===== src/rtl/matrix_pkg.sv =====
// Shared constants for the matrix coprocessor sequencer: opcodes, ALU encodings,
// FSM state encoding and default geometry.
package matrix_pkg;

  localparam int MAT_N      = 5;
  localparam int MAT_DATA_W = 8;
  localparam int MAT_ADDR_W = 5;

  localparam logic [3:0] OP_ADD       = 4'b0010;
  localparam logic [3:0] OP_SUB       = 4'b0011;
  localparam logic [3:0] OP_NEG       = 4'b0100;
  localparam logic [3:0] OP_TRANSPOSE = 4'b0101;

  typedef enum logic [1:0] {
    ALU_ADD  = 2'b00,
    ALU_SUB  = 2'b01,
    ALU_NEG  = 2'b10,
    ALU_PASS = 2'b11
  } alu_op_t;

  localparam logic [1:0] ST_IDLE  = 2'd0;
  localparam logic [1:0] ST_RUN   = 2'd1;
  localparam logic [1:0] ST_DRAIN = 2'd2;
  localparam logic [1:0] ST_DONE  = 2'd3;

  function automatic logic opcode_is_legal(input logic [3:0] op);
    return op inside {OP_ADD, OP_SUB, OP_NEG, OP_TRANSPOSE};
  endfunction

  function automatic alu_op_t opcode_to_alu(input logic [3:0] op);
    alu_op_t res;
    case (op)
      OP_SUB:       res = ALU_SUB;
      OP_NEG:       res = ALU_NEG;
      OP_TRANSPOSE: res = ALU_PASS;
      default:      res = ALU_ADD;
    endcase
    return res;
  endfunction

endpackage


===== src/rtl/matrix_op_sequencer_if.sv =====
// Bundle of instruction, memory and ALU signals around the element sequencer.
// slave = sequencer side, master = controller/memory/ALU environment side.
interface matrix_op_sequencer_if #(
  parameter int DATA_W = 8,
  parameter int ADDR_W = 5
);
  // start is a level request with no ready: it is sampled only while idle; a legal
  // request raises busy next cycle, an illegal one pulses err; wait for done before the next.
  logic              start;
  logic [3:0]        opcode;
  logic [2:0]        dim;
  logic              busy;
  logic              done;
  logic              err;
  logic              ovf;
  logic              mem_rd_en;
  logic [ADDR_W-1:0] mem_rd_addr;
  logic [DATA_W-1:0] mem_rd_data_a;
  logic [DATA_W-1:0] mem_rd_data_b;
  logic [1:0]        alu_op;
  logic [DATA_W-1:0] alu_a;
  logic [DATA_W-1:0] alu_b;
  logic [DATA_W-1:0] alu_result;
  logic              alu_ovf;
  logic              mem_wr_en;
  logic [ADDR_W-1:0] mem_wr_addr;
  logic [DATA_W-1:0] mem_wr_data;
  logic [1:0]        dbg_state;

  modport slave (
    input  start, opcode, dim, mem_rd_data_a, mem_rd_data_b, alu_result, alu_ovf,
    output busy, done, err, ovf, mem_rd_en, mem_rd_addr, alu_op, alu_a, alu_b,
           mem_wr_en, mem_wr_addr, mem_wr_data, dbg_state
  );

  modport master (
    output start, opcode, dim, mem_rd_data_a, mem_rd_data_b, alu_result, alu_ovf,
    input  busy, done, err, ovf, mem_rd_en, mem_rd_addr, alu_op, alu_a, alu_b,
           mem_wr_en, mem_wr_addr, mem_wr_data, dbg_state
  );
endinterface


===== src/rtl/matrix_addr_gen.sv =====
// Row/column walker: row-major read address with stride N, and a write address
// that trails it by one cycle (row/col swapped for transpose).
module matrix_addr_gen #(
  parameter int N      = 5,
  parameter int ADDR_W = 5
) (
  input  logic              clk,
  input  logic              reset_n,
  input  logic              i_clear,
  input  logic              i_advance,
  input  logic              i_transpose,
  input  logic [2:0]        i_dim,
  output logic [ADDR_W-1:0] o_rd_addr,
  output logic [ADDR_W-1:0] o_wr_addr,
  output logic              o_last
);
  localparam logic [ADDR_W-1:0] STRIDE = ADDR_W'(N);

  logic [2:0]        r_row;
  logic [2:0]        r_col;
  logic [ADDR_W-1:0] r_wr_addr;
  logic [2:0]        w_dim_m1;
  logic [ADDR_W-1:0] w_tr_addr;

  assign w_dim_m1  = i_dim - 3'd1;
  assign o_last    = (r_row == w_dim_m1) && (r_col == w_dim_m1);
  assign o_rd_addr = ADDR_W'(r_row) * STRIDE + ADDR_W'(r_col);
  assign w_tr_addr = ADDR_W'(r_col) * STRIDE + ADDR_W'(r_row);
  assign o_wr_addr = r_wr_addr;

  always_ff @(posedge clk) begin
    if (!reset_n || i_clear) begin
      r_row     <= '0;
      r_col     <= '0;
      r_wr_addr <= '0;
    end else if (i_advance) begin
      r_wr_addr <= i_transpose ? w_tr_addr : o_rd_addr;
      // wrap to origin after the last element so the next instruction starts clean
      if (o_last) begin
        r_row <= '0;
        r_col <= '0;
      end else if (r_col == w_dim_m1) begin
        r_col <= '0;
        r_row <= r_row + 3'd1;
      end else begin
        r_col <= r_col + 3'd1;
      end
    end
  end

endmodule


===== src/rtl/matrix_op_sequencer.sv =====
// Turns one matrix instruction into a stream of read / ALU / write operations,
// one element per cycle. Optional sticky overflow flag under `OVF_FLAG_EN.
module matrix_op_sequencer
  import matrix_pkg::*;
#(
  parameter int N      = MAT_N,
  parameter int DATA_W = MAT_DATA_W,
  parameter int ADDR_W = MAT_ADDR_W
) (
  input  logic                  clk,
  input  logic                  reset_n,
  matrix_op_sequencer_if.slave  bus
);
  logic [1:0]        r_state;
  logic [1:0]        w_next_state;
  logic [3:0]        r_opcode;
  logic [2:0]        r_dim;
  alu_op_t           r_alu_op;
  logic              r_wr_en;
  logic              r_err;
  logic              w_legal;
  logic              w_accept;
  logic              w_last;
  logic              w_use_b;
  logic              w_transpose;
  logic [ADDR_W-1:0] w_rd_addr;
  logic [ADDR_W-1:0] w_wr_addr;

  assign w_legal     = opcode_is_legal(bus.opcode) && (bus.dim >= 3'd2) && (bus.dim <= 3'(N));
  assign w_accept    = (r_state == ST_IDLE) && bus.start && w_legal;
  assign w_transpose = (r_opcode == OP_TRANSPOSE);
  assign w_use_b     = (r_opcode == OP_ADD) || (r_opcode == OP_SUB);

  matrix_addr_gen #(.N(N), .ADDR_W(ADDR_W)) u_addr_gen (
    .clk         (clk),
    .reset_n     (reset_n),
    .i_clear     (r_state != ST_RUN),
    .i_advance   (r_state == ST_RUN),
    .i_transpose (w_transpose),
    .i_dim       (r_dim),
    .o_rd_addr   (w_rd_addr),
    .o_wr_addr   (w_wr_addr),
    .o_last      (w_last)
  );

  always_comb begin
    w_next_state = r_state;
    case (r_state)
      ST_IDLE:  if (w_accept) w_next_state = ST_RUN;
      ST_RUN:   if (w_last) w_next_state = ST_DRAIN;
      ST_DRAIN: w_next_state = ST_DONE;
      ST_DONE:  w_next_state = ST_IDLE;
      default:  w_next_state = ST_IDLE;
    endcase
  end

  always_ff @(posedge clk) begin
    if (!reset_n) begin
      r_state  <= ST_IDLE;
      r_opcode <= '0;
      r_dim    <= '0;
      r_alu_op <= ALU_ADD;
      r_wr_en  <= 1'b0;
      r_err    <= 1'b0;
    end else begin
      r_state <= w_next_state;
      // write stage trails each read by one cycle, matching memory latency
      r_wr_en <= (r_state == ST_RUN);
      r_err   <= (r_state == ST_IDLE) && bus.start && !w_legal;
      if (w_accept) begin
        r_opcode <= bus.opcode;
        r_dim    <= bus.dim;
        r_alu_op <= opcode_to_alu(bus.opcode);
      end
    end
  end

`ifdef OVF_FLAG_EN
  logic r_ovf;
  always_ff @(posedge clk) begin
    if (!reset_n || w_accept) r_ovf <= 1'b0;
    else if (r_wr_en && bus.alu_ovf) r_ovf <= 1'b1;
  end
  assign bus.ovf = r_ovf;
`else
  assign bus.ovf = 1'b0;
`endif

  assign bus.busy        = (r_state == ST_RUN) || (r_state == ST_DRAIN);
  assign bus.done        = (r_state == ST_DONE);
  assign bus.err         = r_err;
  assign bus.dbg_state   = r_state;
  assign bus.mem_rd_en   = (r_state == ST_RUN);
  assign bus.mem_rd_addr = w_rd_addr;
  assign bus.alu_op      = r_alu_op;
  // operands are held at zero outside write stages so idle/reset outputs stay quiet
  assign bus.alu_a       = r_wr_en ? bus.mem_rd_data_a : {DATA_W{1'b0}};
  assign bus.alu_b       = (r_wr_en && w_use_b) ? bus.mem_rd_data_b : {DATA_W{1'b0}};
  assign bus.mem_wr_en   = r_wr_en;
  assign bus.mem_wr_addr = w_wr_addr;
  assign bus.mem_wr_data = r_wr_en ? bus.alu_result : {DATA_W{1'b0}};

endmodule


===== src/flat_wrapper.sv =====
// flat-port wrapper written by rule: the top's interface ports become plain ports
module matrix_op_sequencer_flat import matrix_pkg::*;
#(
  parameter int N      = MAT_N,
  parameter int DATA_W = MAT_DATA_W,
  parameter int ADDR_W = MAT_ADDR_W
)
  (clk, reset_n, bus_start, bus_opcode, bus_dim, bus_mem_rd_data_a, bus_mem_rd_data_b, bus_alu_result, bus_alu_ovf, bus_busy, bus_done, bus_err, bus_ovf, bus_mem_rd_en, bus_mem_rd_addr, bus_alu_op, bus_alu_a, bus_alu_b, bus_mem_wr_en, bus_mem_wr_addr, bus_mem_wr_data, bus_dbg_state);
  matrix_op_sequencer_if #(.DATA_W(DATA_W), .ADDR_W(ADDR_W)) bus_i ();
  input  logic clk;
  input  logic reset_n;
  input wire logic [$bits(bus_i.start)-1:0] bus_start;
  input wire logic [$bits(bus_i.opcode)-1:0] bus_opcode;
  input wire logic [$bits(bus_i.dim)-1:0] bus_dim;
  input wire logic [$bits(bus_i.mem_rd_data_a)-1:0] bus_mem_rd_data_a;
  input wire logic [$bits(bus_i.mem_rd_data_b)-1:0] bus_mem_rd_data_b;
  input wire logic [$bits(bus_i.alu_result)-1:0] bus_alu_result;
  input wire logic [$bits(bus_i.alu_ovf)-1:0] bus_alu_ovf;
  output wire logic [$bits(bus_i.busy)-1:0] bus_busy;
  output wire logic [$bits(bus_i.done)-1:0] bus_done;
  output wire logic [$bits(bus_i.err)-1:0] bus_err;
  output wire logic [$bits(bus_i.ovf)-1:0] bus_ovf;
  output wire logic [$bits(bus_i.mem_rd_en)-1:0] bus_mem_rd_en;
  output wire logic [$bits(bus_i.mem_rd_addr)-1:0] bus_mem_rd_addr;
  output wire logic [$bits(bus_i.alu_op)-1:0] bus_alu_op;
  output wire logic [$bits(bus_i.alu_a)-1:0] bus_alu_a;
  output wire logic [$bits(bus_i.alu_b)-1:0] bus_alu_b;
  output wire logic [$bits(bus_i.mem_wr_en)-1:0] bus_mem_wr_en;
  output wire logic [$bits(bus_i.mem_wr_addr)-1:0] bus_mem_wr_addr;
  output wire logic [$bits(bus_i.mem_wr_data)-1:0] bus_mem_wr_data;
  output wire logic [$bits(bus_i.dbg_state)-1:0] bus_dbg_state;
  assign bus_i.start = bus_start;
  assign bus_i.opcode = bus_opcode;
  assign bus_i.dim = bus_dim;
  assign bus_i.mem_rd_data_a = bus_mem_rd_data_a;
  assign bus_i.mem_rd_data_b = bus_mem_rd_data_b;
  assign bus_i.alu_result = bus_alu_result;
  assign bus_i.alu_ovf = bus_alu_ovf;
  assign bus_busy = bus_i.busy;
  assign bus_done = bus_i.done;
  assign bus_err = bus_i.err;
  assign bus_ovf = bus_i.ovf;
  assign bus_mem_rd_en = bus_i.mem_rd_en;
  assign bus_mem_rd_addr = bus_i.mem_rd_addr;
  assign bus_alu_op = bus_i.alu_op;
  assign bus_alu_a = bus_i.alu_a;
  assign bus_alu_b = bus_i.alu_b;
  assign bus_mem_wr_en = bus_i.mem_wr_en;
  assign bus_mem_wr_addr = bus_i.mem_wr_addr;
  assign bus_mem_wr_data = bus_i.mem_wr_data;
  assign bus_dbg_state = bus_i.dbg_state;
  matrix_op_sequencer #(.N(N), .DATA_W(DATA_W), .ADDR_W(ADDR_W)) u_core (.clk(clk), .reset_n(reset_n), .bus(bus_i));
endmodule

===== config.mk =====
export PLATFORM = asap7
export DESIGN_NAME = matrix_op_sequencer_flat
export DESIGN_NICKNAME = d
export VERILOG_FILES = /design/src/rtl/matrix_pkg.sv /design/src/rtl/matrix_op_sequencer_if.sv /design/src/rtl/matrix_addr_gen.sv /design/src/rtl/matrix_op_sequencer.sv /design/src/flat_wrapper.sv
export SDC_FILE = /design/constraint.sdc
export NUM_CORES = 1
export LEC_CHECK = 0
export BUFFER_PORTS_ARGS = -buffer_cell BUFx2_ASAP7_75t_R
export CELL_PAD_IN_SITES_DETAIL_PLACEMENT = 1
export CELL_PAD_IN_SITES_GLOBAL_PLACEMENT = 1
export CORE_MARGIN = 1.2
export CORE_UTILIZATION = 38
export CORNER = TC
export DETAILED_ROUTE_END_ITERATION = 8
export HOLD_SLACK_MARGIN = 10.0
export PLACE_DENSITY = 0.87
export SYNTH_ARGS = -nofsm -noshare
export SYNTH_HDL_FRONTEND = slang
export SYNTH_HIERARCHICAL = 1
export SYNTH_MINIMUM_KEEP_SIZE = 0
export SYNTH_SLANG_ARGS = --single-unit

===== constraint.sdc =====
# times in ps, capacitances in fF
create_clock -name clk -period 430 [get_ports clk]
set_clock_uncertainty 15 [all_clocks]
set_input_delay 107.5 -clock clk [delete_from_list [all_inputs] [get_ports clk]]
set_output_delay 107.5 -clock clk [all_outputs]
set_load 2 [all_outputs]

===== asap7_excerpts/config.mk =====
# Some lines of asap7/config.mk
# The design's config.mk overrides what is set with ?=.
export DONT_USE_CELLS          = *x1p*_ASAP7* *xp*_ASAP7*
export DONT_USE_CELLS          += SDF* ICG*
export IO_PLACER_H             ?= M4
export IO_PLACER_V             ?= M5
export MIN_ROUTING_LAYER       ?= M2
export MIN_CLK_ROUTING_LAYER   ?= M4
export MAX_ROUTING_LAYER       ?= M7

===== asap7_excerpts/tech.lef =====
# Some lines of asap7/lef/asap7_tech_1x_201209.lef
LAYER M1
  TYPE ROUTING ;
  DIRECTION VERTICAL ;
  PITCH 0.036 ;
  WIDTH 0.018 ;
END M1
LAYER M2
  TYPE ROUTING ;
  DIRECTION HORIZONTAL ;
  WIDTH 0.018 ;
  PITCH 0.045 0.036 ;
END M2
LAYER M3
  TYPE ROUTING ;
  DIRECTION VERTICAL ;
  PITCH 0.036 ;
  WIDTH 0.018 ;
END M3
LAYER M4
  TYPE ROUTING ;
  DIRECTION HORIZONTAL ;
  PITCH 0.048 ;
  WIDTH 0.024 ;
END M4
LAYER M5
  TYPE ROUTING ;
  DIRECTION VERTICAL ;
  PITCH 0.048 ;
  WIDTH 0.024 ;
END M5
LAYER M6
  TYPE ROUTING ;
  DIRECTION HORIZONTAL ;
  PITCH 0.064 ;
  WIDTH 0.032 ;
END M6
LAYER M7
  TYPE ROUTING ;
  DIRECTION VERTICAL ;
  PITCH 0.064 ;
  WIDTH 0.032 ;
  TYPE ROUTING ;
  DIRECTION VERTICAL ;
END M7
# Some lines of asap7/lef/asap7sc7p5t_28_R_1x_220121a.lef
SITE asap7sc7p5t
  CLASS CORE ;
  SIZE 0.054 BY 0.270 ;
END asap7sc7p5t

===== asap7_excerpts/setRC.tcl =====
# Some lines of asap7/setRC.tcl
# Resistance in kohm and capacitance in fF, per um of wire. Final timing uses extracted values instead.
set_layer_rc -layer M2 -resistance 4.62311E-02 -capacitance 1.84542E-01
set_layer_rc -layer M3 -resistance 3.63251E-02 -capacitance 1.53955E-01
set_layer_rc -layer M4 -resistance 2.03083E-02 -capacitance 1.89434E-01
set_layer_rc -layer M5 -resistance 1.93005E-02 -capacitance 1.71593E-01
set_layer_rc -layer M6 -resistance 1.18619E-02 -capacitance 1.76146E-01
set_layer_rc -layer M7 -resistance 1.25311E-02 -capacitance 1.47030E-01
set_wire_rc -signal -resistance 3.23151E-02 -capacitance 1.73323E-01
set_wire_rc -clock -resistance 5.13971E-02 -capacitance 1.44549E-01

===== asap7_excerpts/cells.lib =====
/* An excerpt, not the whole library; the values are those that the flow read. It holds, for a
   selection of cell families, the type with the most instances after synthesis of run 1. It also
   covers part of the worst setup path after synthesis of run 1. Delay tables are given for some
   arcs of that path. The other tables are samples, cut to their first index points. Units and
   nominal conditions, the same in each file, are given once. Everything else is left out. */
/* asap7/lib/NLDM/asap7sc7p5t_INVBUF_RVT_TT_nldm_220122.lib.gz */
library (asap7sc7p5t_INVBUF_RVT_TT_nldm_211120) {
  delay_model : table_lookup;
  capacitive_load_unit (1,ff);
  leakage_power_unit : "1pW";
  time_unit : "1ps";
  voltage_unit : "1V";
  nom_temperature : 25;
  nom_voltage : 0.7;
  operating_conditions (PVT_0P7V_25C) {
    process : 1;
    temperature : 25;
    voltage : 0.7;
  }
  lu_table_template (delay_template_7x7_x1) {
    variable_1 : input_net_transition;
    variable_2 : total_output_net_capacitance;
  }
  cell (BUFx2_ASAP7_75t_R) {
    area : 0.0729;
    pin (Y) {
      direction : output;
      function : "A";
      timing () {
        related_pin : "A";
        timing_sense : positive_unate;
        timing_type : combinational;
        cell_rise (delay_template_7x7_x1) {
          index_1 ("5, 10, 20, 40, 80, 160, 320");
          index_2 ("1.44, 2.88, 5.76, 11.52, 23.04, 46.08, 92.16");
          values ( \
            "17.1391, 20.4947, 26.5415, 38.1179, 60.9729, 106.576, 197.685", \
            "18.9382, 22.2233, 28.3809, 39.8884, 62.7182, 108.327, 199.436", \
            "22.2077, 25.515, 31.5351, 43.0399, 65.9169, 111.526, 202.637", \
            "27.6291, 31.04, 37.1229, 48.6769, 71.4952, 117.088, 208.215", \
            "34.9755, 38.488, 44.615, 56.2311, 79.1033, 124.755, 215.846", \
            "44.65, 48.4698, 54.6971, 66.3408, 89.2373, 135.164, 226.117", \
            "56.8816, 61.3067, 67.9985, 79.7046, 102.412, 148.057, 239.265" \
          );
        }
      }
    }
    pin (A) {
      direction : input;
      capacitance : 0.534279;
    }
  }
  cell (INVx1_ASAP7_75t_R) {
    area : 0.04374;
    leakage_power () {
      value : 51.1588;
    }
    pin (Y) {
      direction : output;
      function : "!A";
      timing () {
        related_pin : "A";
        timing_sense : negative_unate;
        timing_type : combinational;
        cell_rise (delay_template_7x7_x1) {
          index_1 ("5, 10, 20, 40, 80, 160, 320");
          index_2 ("0.72, 1.44, 2.88, 5.76, 11.52, 23.04, 46.08");
          values ( \
            "6.90715, 9.84125, 15.5755, 26.9756, 49.6911, 95.0852, 185.841", \
            "8.69936, 11.6159, 17.3129, 28.738, 51.4415, 96.774, 187.526", \
            "11.5932, 15.2686, 21.1646, 32.4575, 55.0418, 100.506, 191.151", \
            "15.6899, 20.6986, 28.2361, 39.9619, 62.513, 107.798, 198.791", \
            "21.0838, 28.1233, 38.7407, 54.3196, 77.9532, 123.03, 213.516", \
            "28.5652, 38.3047, 53.061, 74.7708, 106.1, 154.007, 243.749", \
            "38.8422, 52.0426, 72.259, 102.852, 146.785, 210.057, 305.864" \
          );
        }
      }
    }
    pin (A) {
      direction : input;
      capacitance : 0.619928;
    }
  }
}
/* asap7/lib/NLDM/asap7sc7p5t_SEQ_RVT_TT_nldm_220123.lib */
library (asap7sc7p5t_SEQ_RVT_TT_nldm_220123) {
  lu_table_template (delay_template_7x7) {
    variable_1 : input_net_transition;
    variable_2 : total_output_net_capacitance;
  }
  power_lut_template (passive_power_template_7x1) {
    variable_1 : input_transition_time;
  }
  cell (DFFHQNx1_ASAP7_75t_R) {
    area : 0.2916;
    leakage_power () {
      value : 229.737;
    }
    pin (QN) {
      direction : output;
      function : "IQN";
      timing () {
        related_pin : "CLK";
        timing_sense : non_unate;
        timing_type : rising_edge;
        cell_fall (delay_template_7x7) {
          index_1 ("5, 10, 20, 40, 80, 160, 320");
          index_2 ("0.72, 1.44, 2.88, 5.76, 11.52, 23.04, 46.08");
          values ( \
            "45.3965, 50.6291, 58.9449, 71.3712, 92.0028, 130.155, 205.035", \
            "47.1353, 52.3665, 60.6831, 73.1098, 93.7363, 131.906, 206.78", \
            "50.4067, 55.6394, 63.9543, 76.3841, 97.0178, 135.181, 210.049", \
            "56.0443, 61.2689, 69.5821, 82.014, 102.663, 140.816, 215.688", \
            "63.7522, 69.0054, 77.3232, 89.7627, 110.403, 148.556, 223.446", \
            "74.2208, 79.4393, 87.7537, 100.194, 120.85, 159.017, 233.905", \
            "88.24, 93.4425, 101.744, 114.199, 134.848, 173.039, 247.907" \
          );
        }
      }
    }
    pin (CLK) {
      direction : input;
      capacitance : 0.474736;
      internal_power () {
        when : "(!D * !QN)";
        fall_power (passive_power_template_7x1) {
          index_1 ("5, 10");
          values ( \
            "0.573837, 0.570405" \
          );
        }
      }
    }
    pin (D) {
      direction : input;
      capacitance : 0.558822;
    }
    ff (IQN,IQNN) {
      clocked_on : "CLK";
      next_state : "!D";
    }
  }
}
/* asap7/lib/NLDM/asap7sc7p5t_SIMPLE_RVT_TT_nldm_211120.lib.gz */
library (asap7sc7p5t_SIMPLE_RVT_TT_nldm_211120) {
  cell (AND2x2_ASAP7_75t_R) {
    area : 0.08748;
    leakage_power () {
      value : 149.786;
    }
    pin (Y) {
      direction : output;
      function : "(A * B)";
    }
    pin (A) {
      direction : input;
      capacitance : 0.483326;
    }
    pin (B) {
      direction : input;
      capacitance : 0.526322;
    }
  }
}

The excerpt's cells in the synthesized netlist of run 1

Cells by type:

| cell             | number | area of all instances (µm²) |
|---|---|---|
| AND2x2           | 40     | 3.499 |
| INVx1            | 33     | 1.443 |
| DFFHQNx1         | 24     | 6.998 |
| BUFx2            | 6      | 0.437 |
| other types (31) | 147    | 16.505 |
| all cells        | 250    | 28.883 |

Worst setup path after synthesis of run 1, arc by arc

OpenSTA, ideal clock, no wires.

Path kind: reg2reg
Launch clock arrival: 0.0 ps

Arc by arc:

| cell     | pins      | transitions  | input transition (ps) | fanout | load (fF) | arc delay (ps) |
|---|---|---|---|---|---|---|
| DFFHQNx1 | CLK -> QN | rise -> fall | 0.0                   | 1      | 1.20      | 47.2 |
| BUFx6f   | A -> Y    | fall -> fall | 22.9                  | 6      | 4.38      | 23.3 |
| INVx1    | A -> Y    | fall -> rise | 10.0                  | 4      | 3.64      | 20.3 |
| AND2x2   | B -> Y    | rise -> rise | 34.2                  | 5      | 4.24      | 34.3 |
| BUFx2    | A -> Y    | rise -> rise | 24.1                  | 8      | 5.81      | 32.8 |
| INVx2    | A -> Y    | rise -> fall | 29.3                  | 8      | 6.05      | 21.4 |
| AOI21x1  | B -> Y    | fall -> rise | 25.7                  | 1      | 0.50      | 14.9 |
| OA31x2   | B1 -> Y   | rise -> rise | 16.2                  | 7      | 6.08      | 42.2 |
| AND4x1   | D -> Y    | rise -> rise | 33.1                  | 1      | 0.52      | 32.6 |
| AO221x2  | B1 -> Y   | rise -> rise | 13.2                  | 1      | 0.56      | 28.0 |

Arrival time: 297.1 ps
Required time: 394.7 ps
Slack: 97.7 ps

==> run metrics, run 1 <==
status=finished clean; Post-Syn Area=28.9 um2; Post-Layout Cell Count=385; # diodes=0; Core Area=a little over 70 um2; syn_nets=285; worst hold path type=reg -> reg; clock root buffer=BUFx2; R2R depth=7; clock sink count=24; number of synthesized register bits=24; crit-path cells=BUFx4f, AND2x2, AO21x1, OA211x2, OA21x2, BUFx2; hold path endpoint=u_core/r_opcode[1]$_SDFFE_PN0P_; Final Max Slew Viols=0; vias per std cell=between 6 and 7; GRT overflow=0; WL final=just over 700 um; final setup fails=0; startpoint types=flip-flop; Tmin final=421 ps; Leak=38.9 nW; Synth Area per Inst=roughly 0.12 um2; # DRC=0; slowest CP cell=DFFHQNx2; Power Dens Cells=3260 nW/um2; via count=between 2000 and 2500; Initial Util=0.399; Unique masters post-synth=35; Buf/Inv on CP=2; CTS tree=done; Hold Crit Start=u_core/r_opcode[1]$_SDFFE_PN0P_; number of global-route vias before repair=2311; worst r2r dst=u_core/u_addr_gen/r_row[1]$_SDFFE_PP0P_; CP arrival=299 ps; share of layout cells above drive strength 1=0.554; R2R Setup Slk=91 ps; slowest cell delay on critical path=86 ps; io pins=79; synth warn=34; die height=about 11 um; Syn Inst Count=250; WL per Instance=1.84 um; Worst-Skew Late Latency=roughly 50 ps; Final GP Congestion=0.578; Routed Antenna Nets=0; Crit. End Element=output port; first-pass GRT wire length=1.12 mm; largest net degree at the start of global routing=19; R2R Path Start=u_core/bus.dbg_state[0]$_SDFFE_PN0P_; Peak Freq=2370 MHz; die area=124 um2; CTS hold repair buffers=0; Setup TNS Final=0 ps; Peak VDD IR=~1.1 mV; RSZ-0062 raised after global routing=no; Synth top area share=0.242; CTS Buffer Depth=2; 1st-pass router iterations=2; htree depth=1; post-synth top area cell=DFFHQNx1; Post-Place Cells=approximately 380; commonest non-fill, non-tap cells in the layout=BUFx2, AND2x2, INVx1; DRT iter0 DRCs=60; IO Port Bufs=76; Row Count=31; P&R area growth vs syn=24.2%; commonest non-fill, non-tap cell in the layout=BUFx2; # nets final=between 300 and 400; Hold Crit Depth=1; Crit Path Category=reg -> out; CP required=308 ps; maximum capacitance violations=0; post-synthesis sequential area ratio=0.242; Hold Fails Final Rpt=0; largest cells by area after synthesis=DFFHQNx1, AND2x2, INVx1; Max Fanout on Critical Path=7; post-detail-place hpwl=591 um; CP top delay family=flip-flops; period utilization=0.980; Total GRT Usage=0.0691; Rel. slew slack=0.629; # fillers=between 500 and 600; Die X=11.1 um; total CTS buffers=3; Clock transition at path regs=42 ps; worst slew pin tran=between 100 and 150 ps
[through the flow]
stage / power, mW / cell area [um2] / util / setup WS (ps) / hold slack, ps
floorplan: 0.0851 / 28.9 / - / 97.7 / 44.6
global placement: 0.0925 / 35.5 / 0.491 / 65.3 / 46.8
detailed placement: 0.0930 / 35.5 / 0.491 / 64.4 / 48.5
CTS: 0.118 / 35.7 / 0.494 / 1.37 / 48.4
global route: 0.121 / 35.9 / 0.496 / 0.390 / 51.9
finish: 0.117 / 35.9 / 0.496 / 8.59 / 47.7
[registers in the layout, summed over array words and instances (netlist names)]
register                     count
u_core/u_addr_gen/o_wr_addr      5
u_core/r_opcode                  4
u_core/r_dim                     3
u_core/u_addr_gen/r_col          3
u_core/u_addr_gen/r_row          3
u_core/bus.alu_op                2
u_core/bus.dbg_state             2
u_core/bus.err                   1
u_core/bus.mem_wr_en             1
[cell families after synthesis]
group	Yosys count	share of synthesized area
and+or+nand+nor	114	0.372
DFF	24	0.242
other	1	0.00151
adders and majority gates	2	0.00909
buffers and inverters	51	0.108
xor gates and xnor gates	15	0.0843
AOI/OAI and AO/OA	43	0.184
[final cells by class]
class / count / area, um2 / area share
Multi-Input combinational cell: 174 / 18.7 / 0.522
Sequential cell: 24 / 7.06 / 0.197
Timing Repair Buffer: 86 / 6.44 / 0.180
Tap cell: 62 / 1.81 / 0.0504
Inverter: 35 / 1.56 / 0.0435
Clock buffer: 3 / 0.219 / 0.00610
Tie cell: 1 / 0.0437 / 0.00122
[metal layers]
metal | wire (um) | track usage | up-vias
M7 | 0 | 0 | -
M6 | 0 | 0 | 0
M5 | 33 | 0.0249 | 0
M4 | 43 | 0.0107 | 41
M3 | 334 | 0.134 | 125
M2 | 298 | 0.166 | 1244
M1 | - | - | 982
[worst max path at each step]
stage	to	start	cells after the start
2_1_floorplan	u_core/u_addr_gen/r_row[1]$_SDFFE_PP0P_	u_core/bus.dbg_state[0]$_SDFFE_PN0P_	9
3_3_place_gp	bus_mem_rd_addr[4]	u_core/u_addr_gen/r_row[0]$_SDFFE_PP0P_	6
3_5_place_dp	bus_mem_rd_addr[4]	u_core/u_addr_gen/r_row[0]$_SDFFE_PP0P_	6
4_1_cts	bus_mem_rd_addr[4]	u_core/u_addr_gen/r_row[0]$_SDFFE_PP0P_	6
5_1_grt	bus_mem_rd_addr[4]	u_core/u_addr_gen/r_row[0]$_SDFFE_PP0P_	6
6_report	bus_mem_rd_addr[4]	u_core/u_addr_gen/r_row[0]$_SDFFE_PP0P_	6
[cell usage after synthesis]
cell type  number
AOI21x1         4
AND3x1         11
AO21x1         11
NAND3x1         1
XOR2x2          6
BUFx3           6
AO221x2         1
OAI21x1         1
DFFHQNx1       24
OA31x2          4
AND4x1         12
AO32x1          1
TIELOx1         1
OA211x2        10
NAND2x1        14
OA21x2          7
AND5x1          2
MAJx2           2
BUFx2           6
BUFx6f          4
INVx1          33
NOR2x2          1
OR2x2           4
NOR3x1          3
AO211x2         1
AO221x1         1
OR3x2           1
AOI211x1        2
XNOR2x1         2
AND2x2         40
NOR2x1          7
OR3x1           7
INVx2           2
XNOR2x2         7
OR4x1          11
[timing repair]
| action | 4_1_cts | 5_1_grt |
|---|---|---|
| setup buffers | 0 | 1 |
| hold endpoints to repair | 0 | 0 |
| resized for setup | 0 | 5 |
| endpoints found under the setup margin | 0 | 3 |
[power by group]
part           total [mW]  switching, mW  internal [mW]
clock network      0.0271         0.0198        0.00734
logic              0.0217         0.0107         0.0109
registers          0.0682       0.000875         0.0673
total               0.117         0.0314         0.0856
(Power assumes the default switching activity.)
==> inputs of run 2 (changes only) <==
--- a/constraint.sdc
+++ b/constraint.sdc
@@ -4,3 +4,3 @@
 set_input_delay 107.5 -clock clk [delete_from_list [all_inputs] [get_ports clk]]
 set_output_delay 107.5 -clock clk [all_outputs]
-set_load 2 [all_outputs]
+set_load 1 [all_outputs]
==> run metrics, run 2 (synthesis gave the netlist of run 1 again) <==
Core Area=72.3 um2; sw frac=0.272; Buf/Inv on CP=1; CP arrival=approximately 290 ps; slowest CP cell=DFFHQNx2; first-pass GRT wire length=between 1 and 1.5 mm; WL final=704 um; Tmin final=416 ps; largest net degree at the start of global routing=19; P&R area growth vs syn=25.2%; Power Internal=0.0864 mW; worst hold margin=roughly 48 ps; clock sink count=24; io pins=79; post-detail-place hpwl=578 um; die area=124 um2; Core Util, Final=0.500; RSZ-0062 raised after global routing=no; Hold Fails Final Rpt=0; crit-path cells=AND2x2, AO21x1, OA211x2, OA21x2, BUFx2; Setup TNS Final=0 ps; Largest register FFs=5; Seq pwr share=0.574; status=finished clean; commonest non-fill, non-tap cells in the layout=BUFx2, AND2x2, INVx1; R2R Setup Slk=92 ps; IO Port Bufs=76; Final Max Slew Viols=0; Max Fanout on Critical Path=14; Worst-Skew Late Latency=52 ps; via count=approximately 2500; Crit Path Category=reg -> out; WL per Instance=roughly 1.8 um; final setup fails=0; Initial Util=0.399; htree depth=1; DRT iter0 DRCs=68; CP required=308 ps; worst hold path type=reg -> reg; # nets final=approximately 360; period utilization=0.967; 1st-pass router iterations=4; total power=0.119 mW; slowest cell delay on critical path=between 90 and 100 ps; vias per std cell=6.35; Power Dens Cells=3280 nW/um2; commonest non-fill, non-tap cell in the layout=BUFx2; worst slew pin tran=around 120 ps; clock root buffer=BUFx2; maximum capacitance violations=0; CTS hold repair buffers=0; GRT overflow=0; Psw=0.0323 mW; Routed Antenna Nets=0; Row Count=31; Leak=39.6 nW; total CTS buffers=3; Die X=between 10 and 15 um; # diodes=0; # DRC=0; CP top delay family=flip-flops; Peak Freq=approximately 2400 MHz; Total GRT Usage=0.0681; number of global-route vias before repair=2260; Peak VDD IR=roughly 0.93 mV; Crit. End Element=output port; startpoint types=flip-flop; Rel. slew slack=0.628; die height=11.1 um; clock power share=0.250; Clock transition at path regs=47 ps; Combinational Power Share=0.176; Final GP Congestion=0.578; CTS Buffer Depth=2; share of layout cells above drive strength 1=0.560; CTS tree=done
## run 2: repair_timing
action	CTS	global route
setup endpoints to repair	0	3
setup buffers	0	4
resized for setup	0	4
## run 2: layout make-up
| cell class | count | area [um2] |
|---|---|---|
| Sequential cell | 24 | 7.06 |
| Multi-Input combinational cell | 174 | 18.7 |
| Timing Repair Buffer | 89 | 6.68 |
| Fill cell | 571 | 36.1 |
| Clock buffer | 3 | 0.219 |
| Tie cell | 1 | 0.0437 |
| Inverter | 35 | 1.56 |
| Clock inverter | 1 | 0.0729 |
| Tap cell | 62 | 1.81 |
## run 2: layer usage
| layer | GRT usage | vias up | wire (um) |
|---|---|---|---|
| M3 | 0.129 | 144 | 320 |
| M5 | 0.0242 | 0 | 33 |
| M2 | 0.160 | 1295 | 294 |
| M4 | 0.0169 | 44 | 55 |
| M6 | 0 | 0 | 0 |
| M1 | - | 989 | - |
| M7 | 0 | - | 0 |
## run 2: worst paths after layout
kind	from	end	cells past startpoint
worst max-delay path	u_core/u_addr_gen/r_col[1]$_SDFFE_PP0P_	bus_mem_rd_addr[4]	5
worst min-delay path	u_core/r_opcode[1]$_SDFFE_PN0P_	u_core/r_opcode[1]$_SDFFE_PN0P_	1
worst max register to register	u_core/bus.dbg_state[0]$_SDFFE_PN0P_	u_core/u_addr_gen/r_row[1]$_SDFFE_PP0P_	7
worst min register to register	u_core/r_opcode[1]$_SDFFE_PN0P_	u_core/r_opcode[1]$_SDFFE_PN0P_	1
## run 2: power groups by stage
stage               Clock [mW]  Sequential, mW  Combinational [mW]
floorplan                    0          0.0710              0.0134
CTS                     0.0303          0.0682              0.0210
detailed placement           0          0.0713              0.0210
global placement             0          0.0713              0.0206
finish                  0.0298          0.0682              0.0209
global route            0.0319          0.0683              0.0221
## run 2: stage by stage
step / area [um2] / worst slack (ps) / std cells
3_3_place_gp: 35.5 / 67.4 / 381
2_1_floorplan: 28.9 / 104 / 250
5_1_grt: 36.2 / 4.49 / 389
3_5_place_dp: 35.5 / 66.2 / 381
6_report: 36.2 / 14.2 / 389
4_1_cts: 35.8 / 1.34 / 385
==> inputs of run 3 (changes only) <==
ABC_AREA = 1   (was default)
CORE_UTILIZATION = 39   (was 38)
PLACE_DENSITY = 0.88   (was 0.87)
==> run metrics, run 3 <==
clock power share=0.149; post-synth top area cell=DFFHQNx1; worst slew pin tran=144 ps; commonest non-fill, non-tap cells in the layout=BUFx2, INVx1, NAND2x1; XOR/XNOR Fraction of Synth Area=0.110; Post-Place Cells=369; CTS hold repair buffers=0; syn_nets=approximately 280; worst r2r dst=u_core/u_addr_gen/o_wr_addr[2]$_SDFFE_PP0P_; Peak VDD IR=1.60 mV; Largest register FFs=5; Total GRT Usage=0.0629; Worst Setup SP=u_core/u_addr_gen/r_row[0]$_SDFFE_PP0P_; Routed Antenna Nets=0; number of synthesized register bits=24; R2R Path Start=u_core/bus.dbg_state[1]$_SDFFE_PN0P_; Power Internal=0.114 mW; # diodes=0; Psw=slightly below 0.07 mW; # fillers=543; Clock transition at path regs=about 42 ps; post-synthesis sequential area ratio=0.235; Crit. End Element=output port; Hold Fails Final Rpt=0; Post-Layout Cell Count=385; DRT iter0 DRCs=21; R2R depth=7; 1st-pass router iterations=2; Worst-Skew Late Latency=about 51 ps; Synth top area share=0.235; period utilization=0.980; Initial Util=0.410; clock sink count=24; GRT overflow=0; Most used DFF post-synth=DFFHQNx1; Leak=~40 nW; synth cell count leaders=INVx1, NAND2x1, DFFHQNx1; via count=2241; commonest non-fill, non-tap cell in the layout=BUFx2; Peak Freq=2370 MHz; status=finished clean; Multi-input gate area=19.0 um2; area post-placement=approximately 36 um2; final setup fails=0; largest net degree at the start of global routing=26; Synth Area per Inst=0.123 um2; # DRC=0; Power Dens Cells=4880 nW/um2; post-detail-place hpwl=535 um; maximum capacitance violations=0; Final GP Congestion=0.541; vias per std cell=between 5 and 6; die height=11.1 um; Core Area=72.8 um2; CTS Buffer Depth=2; largest cells by area after synthesis=DFFHQNx1, AOI21x1, NAND2x1; WL per Instance=1.71 um; Crit Path Category=reg -> out; largest family of logic cells by synthesized area=simple AND/OR/NAND/NOR gates; clock root buffer=BUFx2; # nets final=360; total CTS buffers=3; Max Fanout on Critical Path=6; Compound-Gate Fraction of Synth Area=0.180; htree depth=1; Final Instance Area=37.3 um2; total power=0.182 mW; ys async rst share=0; Final Max Slew Viols=0; Tmin final=421 ps; Final WS setup=8.65 ps; die area=124 um2; R2R Setup Slk=approximately 86 ps; IO Port Bufs=76; Combinational Power Share=0.406; Rel. slew slack=0.551; Row Count=31; pre-CTS setup slack=51.1 ps; share of layout cells above drive strength 1=0.533; RSZ-0062 raised after global routing=yes; number of global-route vias before repair=roughly 2300; Syn Inst Count=between 200 and 250; FF/Latch Area=7.07 um2; first-pass GRT wire length=1.02 mm; simple-gate share of the synthesized area=0.348; synth warn=34; startpoint types=flip-flop; Unique masters post-synth=38; WL final=658 um; worst hold path type=reg -> reg; Post-Syn Area=approximately 30 um2; Seq pwr share=0.444; io pins=79; Die X=11.1 um; CP arrival=299 ps; CP required=308 ps; sw frac=0.376; Worst Setup EP=bus_mem_rd_addr[4]; post-synthesis adder-cell area fraction=0; CTS tree=done; P&R area growth vs syn=25.0%
==> run 3: cell count changes after synthesis, sizes merged, moves of 11 or more <==
cell | previous run | this run
AOI21 | 4 | 20
OAI21 | 1 | 12
NAND2 | 14 | 30
AND2 | 40 | 21
NOR2 | 8 | 23
OR4 | 11 | 0
==> run 3: cell families after synthesis <==
logic type      Yosys count
compound gates           49
xor+xnor                 20
buf+inv                  51
flops                    24
other cells               1
simple gates             98
==> run 3: worst max-delay path, cell delays in order, from the launching register on <==
cell	delay, ps
DFFHQNx2	90
BUFx3	31
XNOR2x1	23
OR3x2	42
OAI21x1	11
NOR2x1	17
NOR2x1	14
BUFx3	19
==> run 3: worst min path at each step <==
stage | from | to | slack [ps] | cells after the start
2_1_floorplan | u_core/bus.alu_op[0]$_SDFFE_PN0P_ | u_core/bus.alu_op[0]$_SDFFE_PN0P_ | 36 | 1
3_3_place_gp | u_core/r_opcode[0]$_SDFFE_PN0P_ | u_core/r_opcode[0]$_SDFFE_PN0P_ | 37 | 1
3_5_place_dp | u_core/r_opcode[0]$_SDFFE_PN0P_ | u_core/r_opcode[0]$_SDFFE_PN0P_ | 37 | 1
4_1_cts | u_core/r_opcode[0]$_SDFFE_PN0P_ | u_core/r_opcode[0]$_SDFFE_PN0P_ | 36 | 1
5_1_grt | u_core/r_opcode[0]$_SDFFE_PN0P_ | u_core/r_opcode[0]$_SDFFE_PN0P_ | 39 | 1
6_report | u_core/bus.alu_op[0]$_SDFFE_PN0P_ | u_core/bus.alu_op[0]$_SDFFE_PN0P_ | 36 | 1
==> run 3: cell type report <==
class | count | share of cell area
Multi-Input combinational cell | 167 | 0.511
Timing Repair Buffer | 91 | 0.191
Sequential cell | 24 | 0.190
Inverter | 37 | 0.0532
Tap cell | 62 | 0.0485
Clock buffer | 3 | 0.00587
Tie cell | 1 | 0.00117
==> run 3: what timing repair did <==
action	in CTS	in global routing
setup endpoints to repair	2	2
endpoints found under the hold margin	0	0
setup buffers	2	11
cloned	0	0
pin swaps	0	6
resized for setup	4	6
==> run 3: power groups by stage <==
stage	Combinational (mW)	Clock (mW)	Sequential [mW]
final	0.0739	0.0271	0.0808
after CTS	0.0752	0.0278	0.0810
after detailed placement	0.0749	0	0.0841
after global placement	0.0737	0	0.0841
after global routing	0.0782	0.0295	0.0813
after floorplan	0.0625	0	0.0782
==> run 3: through the flow <==
step / util / hold slack, ps / setup TNS [ps]
final: 0.512 / 36.2 / 0
after global routing: 0.512 / 38.9 / -3.69
after CTS: 0.495 / 36.5 / 0
after detailed placement: 0.489 / 37.4 / 0
after global placement: 0.489 / 37.0 / 0
after floorplan: - / 35.6 / 0
==> run 3: routing by layer <==
metal	track usage	up-vias	routed length (um)
M2	0.125	1166	241
M1	-	921	-
M3	0.127	107	318
M5	0.0353	0	52
M6	0	0	0
M4	0.0195	47	46
M7	0	-	0
